`src/rtl/bus_interface_unit.sv`:
```
// External-memory bus interface: single read/write transfers from the core,
// with fixed wait states, external ready handshake and bus-timeout error.
module bus_interface_unit #(
  parameter int DATA_WIDTH  = 8,
  parameter int ADDR_WIDTH  = 16,
  parameter int WAIT_STATES = 0,
  parameter int TIMEOUT     = 255
) (
  input  logic                  clk,
  input  logic                  rst,
  input  logic                  req,
  input  logic                  we,
  input  logic [ADDR_WIDTH-1:0] addr,
  input  logic [DATA_WIDTH-1:0] wdata,
  output logic                  busy,
  output logic                  ack,
  output logic                  err,
  output logic [DATA_WIDTH-1:0] rdata,
  output logic [ADDR_WIDTH-1:0] ab,
  output logic                  rw,
  output logic [DATA_WIDTH-1:0] dbo,
  output logic                  dboe,
  input  logic [DATA_WIDTH-1:0] dbi,
  input  logic                  rdy
);

  typedef enum logic [1:0] {
    IDLE = 2'd0,
    ADDR = 2'd1,
    WAIT = 2'd2,
    DONE = 2'd3
  } state_t;

  localparam int          TW     = (TIMEOUT > 1) ? $clog2(TIMEOUT) : 1;
  localparam logic        TO_EN  = (TIMEOUT != 0);
  localparam logic [TW-1:0] TLIM = TW'((TIMEOUT > 0) ? TIMEOUT - 1 : 0);
  localparam logic [7:0]  WLOAD  = 8'(WAIT_STATES);

  state_t                state_q;
  logic [ADDR_WIDTH-1:0] ab_q;
  logic [DATA_WIDTH-1:0] dbo_q;
  logic [DATA_WIDTH-1:0] rdata_q;
  logic                  rw_q;
  logic                  dboe_q;
  logic                  busy_q;
  logic                  ack_q;
  logic                  err_q;
  logic [7:0]            wcnt_q;
  logic [TW-1:0]         tcnt_q;

  always_ff @(posedge clk or negedge rst) begin
    if (!rst) begin
      state_q <= IDLE;
      ab_q    <= '0;
      dbo_q   <= '0;
      rdata_q <= '0;
      rw_q    <= 1'b0;
      dboe_q  <= 1'b0;
      busy_q  <= 1'b0;
      ack_q   <= 1'b0;
      err_q   <= 1'b0;
      wcnt_q  <= '0;
      tcnt_q  <= '0;
    end else begin
      ack_q <= 1'b0;
      err_q <= 1'b0;
      case (state_q)
        IDLE, DONE: begin
          // Bus direction is set on the accept edge so it is valid throughout ADDR.
          if (req) begin
            ab_q    <= addr;
            dbo_q   <= wdata;
            rw_q    <= we;
            dboe_q  <= we;
            busy_q  <= 1'b1;
            state_q <= ADDR;
          end else begin
            state_q <= IDLE;
          end
        end
        ADDR: begin
          wcnt_q  <= WLOAD;
          tcnt_q  <= '0;
          state_q <= WAIT;
        end
        WAIT: begin
          if (wcnt_q != 8'd0) begin
            wcnt_q <= wcnt_q - 8'd1;
          end else if (rdy) begin
            if (!rw_q) rdata_q <= dbi;
            rw_q    <= 1'b0;
            dboe_q  <= 1'b0;
            busy_q  <= 1'b0;
            ack_q   <= 1'b1;
            state_q <= DONE;
          end else if (TO_EN && tcnt_q == TLIM) begin
            // tcnt_q counts earlier low samples, so this one is the TIMEOUT-th.
            rw_q    <= 1'b0;
            dboe_q  <= 1'b0;
            busy_q  <= 1'b0;
            ack_q   <= 1'b1;
            err_q   <= 1'b1;
            state_q <= DONE;
          end else if (tcnt_q != '1) begin
            tcnt_q <= tcnt_q + TW'(1);
          end
        end
        default: state_q <= IDLE;
      endcase
    end
  end

  assign busy  = busy_q;
  assign ack   = ack_q;
  assign err   = err_q;
  assign rdata = rdata_q;
  assign ab    = ab_q;
  assign rw    = rw_q;
  assign dbo   = dbo_q;
  assign dboe  = dboe_q;

endmodule

```
`config.mk`:
```
export PLATFORM = ihp-sg13g2
export DESIGN_NAME = bus_interface_unit
export DESIGN_NICKNAME = d
export VERILOG_FILES = /design/src/rtl/bus_interface_unit.sv
export SDC_FILE = /design/constraint.sdc
export NUM_CORES = 1
export LEC_CHECK = 0
export BUFFER_PORTS_ARGS = -buffer_cell sg13g2_buf_2
export CORE_MARGIN = 20
export CORE_UTILIZATION = 52
export DETAILED_ROUTE_END_ITERATION = 8
export GPL_TIMING_DRIVEN = 0
export PLACE_DENSITY_LB_ADDON = 0.05
export SKIP_LAST_GASP = 1
export SYNTH_ARGS = -nofsm -noshare
export SYNTH_HDL_FRONTEND = slang
export SYNTH_SLANG_ARGS = --single-unit
```
`constraint.sdc`:
```
create_clock -name clk -period 1.4 [get_ports clk]
set_clock_uncertainty 0.1 [all_clocks]
set_input_delay 0.07 -clock clk [delete_from_list [all_inputs] [get_ports clk]]
set_output_delay 0.07 -clock clk [all_outputs]
set_load 0.02 [all_outputs]
```
==> flow_summary.toml, run 1 <==
[outcome]
outcome = "finished clean"

[clock_network]
cts_root_buf = "buf_4"
cts_made_buffers = 9
clockBufferDepth = 2
cts_sinks = 54
cts_tree = "done"
clk_latency_ns = 0.23
cts.clk_slew.worst_paths_ns = 0.05
htreeDepth = 3

[yosys]
syn-num-nets = 234
yosys_warnings = 1
seq_area_frac_synth_pct = 60.9
synth_area_per_cell_um2 = 22.1
synth_cell_types = 27
netlist_instances = 197
synth-seq-cells = 54
synth_area_um2 = 4350

[run]
maxCapViolations = 0

[final_layout]
final_cells = 347
fillers = 321
antenna_cells = 0
fin_nets = 384
layout_common_cells = "buf_2, dfrbpq_1, mux2_1, dlygate4sd3_1, buf_1"
drive_gt1_share_pct = 31.4
layout_commonest_cell = "buf_2"
area_growth_pct = 39.0

[grt]
grt_pass1_wl_mm = 14.0
grt_usage_pct = 7.31
antenna_found_initial = 0
grt_overflow = 0
grt_pass1_vias = 2083
grt_max_degree = 9

[timing]
slew_headroom_pct = 90.1
layout_setup_ws_ns = 0.0266
setup_viol = 0
fmax_ghz = 0.728
grt_setup_unrepaired = "true"
maxSlewViolCount = 0
drv_fanout = 0
post-route-period-util_pct = 98.1
hold_violations = 0
fin_crit_ns = 1.37
hold-worst-slack_ns = 0.0486
worstMarginPinSlew_ns = 0.247

[worst_setup_path]
cp_cell_sequence = "or4_1 > buf_8 > or4_1 > nor4_2 > mux2_1"
worstSetupPathType = "flip-flop to flip-flop"
rr_worst_depth = 5
worst_r2r_startpoint = "wcnt_q[1]$_DFFE_PN0P_"
cp_common_cell = "or4_1"
cp.arrival_ns = 1.39
regToRegSetupSlack_ns = 0.03
cp_num_buf_inv = 1
cp-start-kind = "flip-flop"
critPathSlowestCell = "or4_1"
r2r_end = "tcnt_q[6]$_DFFE_PN0P_"
max_stage_delay_ns = 0.25
cp-end-kind = "flip-flop"
cpLargestDelayFamily = "simple AND/OR/NAND/NOR gates"
crit_fanout = 6
worstPathRequired_ns = 1.42

[route]
via_count = 1999
wirelength_mm = 9.30
first_iter_violations = 149
routed_via_density = 5.76
drcViolationCount = 0
wl_metal2_mm = 5.13
ant_nets = 0
wl_per_cell_um = 26.8
dr.max_layer_used = "Metal4"
metal4_length_um = 176
wl_metal3_mm = 3.99
firstDrtPassIters = 4

[floorplan]
die-area_um2 = 17300
num_rows = 23
start_util_pct = 54.8
ios = 74
fp.dieH_um = 131
coreArea_um2 = 7930
fp.dieW_um = 131
tapCellCount = 0

[placed_design]
placed_cells = 285
place_hpwl_mm = 6.34
dp_slack_ns = -0.446
place.gp.congestion = 0.541
port_buffers = 73

[pwr]
power_density_nw_per_um2 = 908
p_leak_nw = 170
finalPower_mw = 5.48
ir_worst_vdd_mv = 5.61

[worst_hold_path]
hp-class = "primary input to asynchronous set/reset pin"
worst max path at each step:
stage	start	end	slack, ns	cells after the start
CTS	state_q[0]$_DFFE_PN0P_	ab[4]$_DFFE_PN0P_	-0.006	9
finish	wcnt_q[1]$_DFFE_PN0P_	tcnt_q[6]$_DFFE_PN0P_	0.03	5
floorplan	wcnt_q[0]$_DFFE_PN0P_	tcnt_q[6]$_DFFE_PN0P_	0.13	5
global route	wcnt_q[1]$_DFFE_PN0P_	tcnt_q[6]$_DFFE_PN0P_	-0.06	5
global placement	wcnt_q[0]$_DFFE_PN0P_	tcnt_q[6]$_DFFE_PN0P_	0.03	5
detailed placement	state_q[0]$_DFFE_PN0P_	ab[4]$_DFFE_PN0P_	-0.45	9
cells by family after synthesis:
logic type | Yosys count | share of synthesized area (%)
multiplexers | 37 | 15.4
flip-flops | 54 | 60.9
AO/OA/AOI/OAI | 24 | 5.38
buffers and inverters | 18 | 3.42
AND/OR/NAND/NOR | 64 | 14.9
through the flow:
stage	setup TNS [ns]	util [%]	cell area (um^2)
after floorplan	0	-	4350
after global placement	0	63.2	5010
after detailed placement	-7.66	64.5	5120
after CTS	-0.00783	74.6	5920
after global routing	-0.0798	76.2	6040
final	0	76.2	6040
layer usage:
metal	global-route usage (%)	up-vias
Metal1	-	1043
Metal2	18.9	919
Metal3	11.3	37
Metal4	0	0
Metal5	0	-
power breakdown:
group	switching [mW]	internal [mW]
sequential	0.190	2.85
combinational	0.905	0.990
clock	0.309	0.241
total	1.40	4.08
synthesized netlist by cell type, drive strengths merged:
library cell,count,area (um^2)
and2,7,63.5
nand4,4,43.5
mux2,37,671
nand2,12,87.1
inv,8,43.5
a21oi,7,63.5
o21ai,11,99.8
and3,1,12.7
nor4,5,87.1
buf,10,105
nor3,5,45.4
or4,4,58.1
nor2,6,43.5
nand3b,2,25.4
a21o,3,38.1
a22oi,3,32.5
nor2b,1,9.07
or3,1,12.7
or2,1,10.9
and4,1,14.5
dfrbpq,54,2650
nand2b,4,41.7
nand3,10,90.7
state kept, by name, summed over array words and instances (netlist names):
| name | flops |
|---|---|
| err | 1 |
| dboe | 1 |
| dbo | 8 |
| rdata | 8 |
| wcnt_q | 8 |
| busy | 1 |
| ack | 1 |
| tcnt_q | 8 |
| state_q | 2 |
| ab | 16 |
worst reg2reg max path, stage by stage, from the launching register on:
cell,delay (ns)
dfrbpq_2,0.20
or4_1,0.23
buf_8,0.10
or4_1,0.25
nor4_2,0.19
mux2_1,0.20
cell type report:
class / count / area, um^2 / share of cell area, %
clock buffer: 9 / 131 / 2.16
timing repair buffer: 139 / 1520 / 25.2
sequential: 54 / 2650 / 44.0
clock inverter: 2 / 10.9 / 0.180
buffer: 10 / 120 / 1.98
inverter: 8 / 43.5 / 0.721
multi-input combinational: 125 / 1560 / 25.8
what timing repair did:
action | in CTS | in global routing
hold endpoints to repair | 33 | 0
pin swaps | 2 | 5
endpoints found under the setup margin | 31 | 32
gates resized for setup | 14 | 10
setup buffers | 8 | 10
hold buffers | 33 | 0
Power figures use the tool's default switching activity.
==> inputs of run 2 (changes only) <==
--- a/config.mk
+++ b/config.mk
@@ -6,8 +6,10 @@
 export NUM_CORES = 1
 export LEC_CHECK = 0
 export BUFFER_PORTS_ARGS = -buffer_cell sg13g2_buf_2
+export CELL_PAD_IN_SITES_DETAIL_PLACEMENT = 1
+export CELL_PAD_IN_SITES_GLOBAL_PLACEMENT = 1
 export CORE_MARGIN = 20
-export CORE_UTILIZATION = 52
+export CORE_UTILIZATION = 42
 export DETAILED_ROUTE_END_ITERATION = 8
 export GPL_TIMING_DRIVEN = 0
 export PLACE_DENSITY_LB_ADDON = 0.05
==> run 2 against run 1 <==
Fmax grew 2.3%. Combinational power about the same. Die area rose by 16%. Routed wire length grew 2.9%. Utilization fell by 16 points. Highest routed layer unchanged. Largest cell class unchanged. Clock power increased by 2%. Via count shrank 4.0%.
==> flow_summary.toml, run 2 (synthesis gave the netlist of run 1 again) <==
[timing]
maxSlewViolCount = 0
fmax_ghz = 0.745
grt_setup_unrepaired = "false"
worstMarginPinSlew_ns = 0.239
setup_viol = 0
hold_violations = 0
post-route-period-util_pct = 95.9
fin_crit_ns = 1.34
slew_headroom_pct = 90.5
setup_tns_ns = 0
drv_fanout = 0

[clock_network]
cts_made_buffers = 9
cts.clk_slew.worst_paths_ns = 0.05
clk_latency_ns = 0.23
cts_root_buf = "buf_4"
htreeDepth = 3
cts_sinks = 54
cts_tree = "done"
clockBufferDepth = 2

[route]
firstDrtPassIters = 4
wirelength_mm = 9.57
routed_via_density = 5.71
wl_per_cell_um = 28.5
ant_nets = 0
drcViolationCount = 0
metal4_length_um = 147
wl_metal2_mm = 5.34
via_count = 1919
wl_metal3_mm = 4.08
first_iter_violations = 101

[worst_setup_path]
worstSetupPathType = "flip-flop to flip-flop"
crit_fanout = 8
worstPathRequired_ns = 1.42
rr_worst_depth = 7
cp-start-kind = "flip-flop"
worst_r2r_startpoint = "state_q[1]$_DFFE_PN0P_"
r2r_end = "tcnt_q[6]$_DFFE_PN0P_"
cp.arrival_ns = 1.36
regToRegSetupSlack_ns = 0.06
critPathLaunch = "state_q[1]$_DFFE_PN0P_"
critical_path.endpoint = "tcnt_q[6]$_DFFE_PN0P_"
cp-end-kind = "flip-flop"

[pwr]
finalPower_mw = 5.48
p_leak_nw = 269
ir_worst_vdd_mv = 9.79
power_density_nw_per_um2 = 920

[final_layout]
fin_util_pct = 59.9
seq_area_um2 = 2650
area_growth_pct = 37.2
antenna_cells = 0
layout_common_cells = "buf_2, dfrbpq_1, mux2_1, dlygate4sd3_1, buf_4"
fillers = 595
largest_register_ffs = 16
fin_nets = 373
drive_gt1_share_pct = 32.4
final_cells = 336
multi_input_area_um2 = 1550
layout_commonest_cell = "buf_2"

[grt]
grt_pass1_wl_mm = 14.6
grt_max_degree = 9
grt_overflow = 0
grt_usage_pct = 6.64
grt_pass1_vias = 2084
antenna_found_initial = 0

[placed_design]
port_buffers = 73
placed_cells = 284
place.gp.congestion = 0.513
place_hpwl_mm = 6.96

[floorplan]
num_rows = 26
fp.dieW_um = 142
start_util_pct = 43.7
die-area_um2 = 20100
coreArea_um2 = 9950
fp.dieH_um = 142
ios = 74
tapCellCount = 0

[worst_hold_path]
hold_path_depth = 3
hp-class = "primary input to flip-flop"

[outcome]
outcome = "finished clean"

[run]
maxCapViolations = 0
run 2: critical path, cell delays in order (launching register included):
cell and delay (ns):
dfrbpq_1 0.19, buf_4 0.10, buf_8 0.08, nand2b_2 0.07
buf_8 0.10, or4_1 0.23, nor4_2 0.17, mux2_1 0.19
run 2: area by class of cell:
type                       instances  share of cell area [%]
inverter                           8                   0.731
buffer                            10                    1.95
clock buffer                       9                    2.19
multi-input combinational        125                    26.0
clock inverter                     2                   0.183
timing repair buffer             128                    24.4
sequential                        54                    44.5
run 2: power by group:
part / internal, mW / switching (mW) / total (mW)
clock network: 0.242 / 0.323 / 0.564
logic: 0.985 / 0.897 / 1.88
registers: 2.85 / 0.189 / 3.04
total: 4.07 / 1.41 / 5.48
run 2: what timing repair did:
item | in CTS | in global routing
gates resized for setup | 13 | 12
pin swaps | 3 | 3
hold endpoints to repair | 33 | 0
setup buffers | 5 | 3
setup endpoints to repair | 34 | 32
hold buffers | 33 | 0
run 2: through the flow:
step	worst slack (ns)	cell area, um^2	hold WS (ns)
3_5_place_dp	-0.491	5110	0.166
3_3_place_gp	0.0237	5010	0.162
5_1_grt	0.00220	5960	0.0724
6_report	0.0580	5960	0.0689
4_1_cts	-0.000415	5880	0.0446
2_1_floorplan	0.131	4350	0.0670
run 2: worst min path at each step:
| stage | from | endpoint |
|---|---|---|
| CTS | rdy | state_q[0]$_DFFE_PN0P_ |
| floorplan | rst | ab[0]$_DFFE_PN0P_ |
| finish | rdy | ack$_DFF_PN0_ |
| global placement | addr[9] | ab[9]$_DFFE_PN0P_ |
| global route | rdy | state_q[0]$_DFFE_PN0P_ |
| detailed placement | wdata[6] | dbo[6]$_DFFE_PN0P_ |
run 2: metal layers:
metal	GRT usage, %	part of all wire [%]
Metal2	17.9	56
Metal3	9.69	43
Metal4	0	1.5
Metal5	0	0
==> inputs of run 3 (changes only) <==
--- a/config.mk
+++ b/config.mk
@@ -12,7 +12,7 @@
 export CORE_UTILIZATION = 42
 export DETAILED_ROUTE_END_ITERATION = 8
 export GPL_TIMING_DRIVEN = 0
-export PLACE_DENSITY_LB_ADDON = 0.05
+export PLACE_DENSITY_LB_ADDON = 0.08
 export SKIP_LAST_GASP = 1
 export SYNTH_ARGS = -nofsm -noshare
 export SYNTH_HDL_FRONTEND = slang
==> run 3 against run 2 <==
Combinational power about the same. Non-clock buffer count increased by 4. Sequential power about the same. Register-to-register slack improved by 0.02 ns. Utilization increased by 0.27 points. Largest power group unchanged. Highest routed layer unchanged.
==> flow_summary.toml, run 3 (synthesis gave the netlist of run 1 again) <==
[floorplan]
tapCellCount = 0
start_util_pct = 43.7
coreArea_um2 = 9950
fp.dieH_um = 142
ios = 74
die-area_um2 = 20100
num_rows = 26
fp.dieW_um = 142

[final_layout]
fin_nets = 377
antenna_cells = 0
fin_util_pct = 60.2
layout_common_cells = "buf_2, dfrbpq_1, mux2_1, dlygate4sd3_1, buf_1"
largest_register_ffs = 16
area_growth_pct = 37.8
layout_commonest_cell = "buf_2"
drive_gt1_share_pct = 31.2

[timing]
maxSlewViolCount = 0
setup_viol = 0
post-route-period-util_pct = 94.6
slew_headroom_pct = 89.4
layout_setup_ws_ns = 0.0752
hold-worst-slack_ns = 0.0858
fin_crit_ns = 1.32
grt_setup_unrepaired = "false"
fmax_ghz = 0.755
worstMarginPinSlew_ns = 0.266
drv_fanout = 0
hold_violations = 0

[clock_network]
cts_root_buf = "buf_4"
clockBufferDepth = 2
cts.clk_slew.worst_paths_ns = 0.05
clk_latency_ns = 0.23
cts_tree = "done"
cts_sinks = 54
htreeDepth = 3
cts_made_buffers = 9

[grt]
grt_pass1_vias = 2212
grt_overflow = 0
grt_usage_pct = 6.88
grt_max_degree = 9
antenna_found_initial = 0
grt_pass1_wl_mm = 15.3

[route]
drcViolationCount = 0
wirelength_mm = 9.84
first_iter_violations = 123
firstDrtPassIters = 4
wl_per_cell_um = 29.0
ant_nets = 0
routed_via_density = 5.76
via_count = 1957

[worst_setup_path]
crit_fanout = 7
worstPathRequired_ns = 1.42
cp-start-kind = "flip-flop"
cp-end-kind = "flip-flop"
critPathSlowestCell = "dfrbpq_1"
worstSetupPathType = "flip-flop to flip-flop"
cp_common_cell = "or4_1"
max_stage_delay_ns = 0.24
cp.arrival_ns = 1.34
cp_cell_sequence = "or4_1 > buf_2 > or4_1 > nor4_2 > mux2_1"
rr_worst_depth = 5

[run]
maxCapViolations = 0

[placed_design]
dp_slack_ns = -0.458
port_buffers = 73
place_hpwl_mm = 7.15
place.gp.congestion = 0.552

[pwr]
finalPower_mw = 5.51
power_density_nw_per_um2 = 919
ir_worst_vdd_mv = 7.00
p_leak_nw = 264

[outcome]
outcome = "finished clean"

[worst_hold_path]
hp-class = "primary input to asynchronous set/reset pin"
[run 3: where the power goes]
part           internal, mW  switching, mW  total, mW
clock                 0.242          0.324      0.566
combinational         0.982          0.911       1.89
sequential             2.85          0.200       3.05
[run 3: worst max-delay path, delay by kind of cell (launching register included)]
| family | cells | cell delay [ns] |
|---|---|---|
| flip-flops | 1 | 0.24 |
| multiplexers | 1 | 0.19 |
| AND/OR/NAND/NOR | 3 | 0.57 |
| buffers and inverters | 1 | 0.11 |
[run 3: repair_timing]
action | in CTS | in global routing
setup buffers | 5 | 6
resized for setup | 12 | 8
endpoints found under the hold margin | 33 | 1
hold buffers | 33 | 1
pin swaps | 2 | 4
cloned | 0 | 0
setup endpoints to repair | 32 | 34
[run 3: path summary, 6_finish.rpt]
check,slack (ns),from,to
setup / recovery,0.08,wcnt_q[4]$_DFFE_PN0P_,tcnt_q[6]$_DFFE_PN0P_
hold / removal,0.09,rst,dbo[2]$_DFFE_PN0P_
setup reg to reg,0.08,wcnt_q[4]$_DFFE_PN0P_,tcnt_q[6]$_DFFE_PN0P_
hold reg to reg,0.20,wcnt_q[7]$_DFFE_PN0P_,wcnt_q[7]$_DFFE_PN0P_
max in group asynchronous,0.53,rst,dbo[0]$_DFFE_PN0P_
min in group clk,0.11,req,dbo[0]$_DFFE_PN0P_
[run 3: per-stage QoR]
step	setup TNS [ns]	cell area [um^2]	cells
after floorplan	0	4350	197
after global placement	0	5010	270
after detailed placement	-8.50	5110	284
after CTS	-0.0118	5880	333
after global routing	0	5990	340
final	0	5990	340
[run 3: final cells by class]
class | count | area [um^2]
flip-flops and latches | 54 | 2650
clock inverters | 2 | 10.9
fillers | 607 | 3970
clock buffers | 9 | 131
plain buffers | 10 | 125
repair buffers | 132 | 1480
multi-input cells | 125 | 1550
inverters | 8 | 43.5
[run 3: metal layers]
metal   routed length [um]  global-route usage (%)  vias to the layer above  part of all wire [%]
Metal1                   -                       -                     1034                     -
Metal2                5530                    17.7                      919                    56
Metal3                4290                    10.7                        4                    44
Metal4                  16                       0                        0                  0.16
Metal5                   0                       0                        -                     0
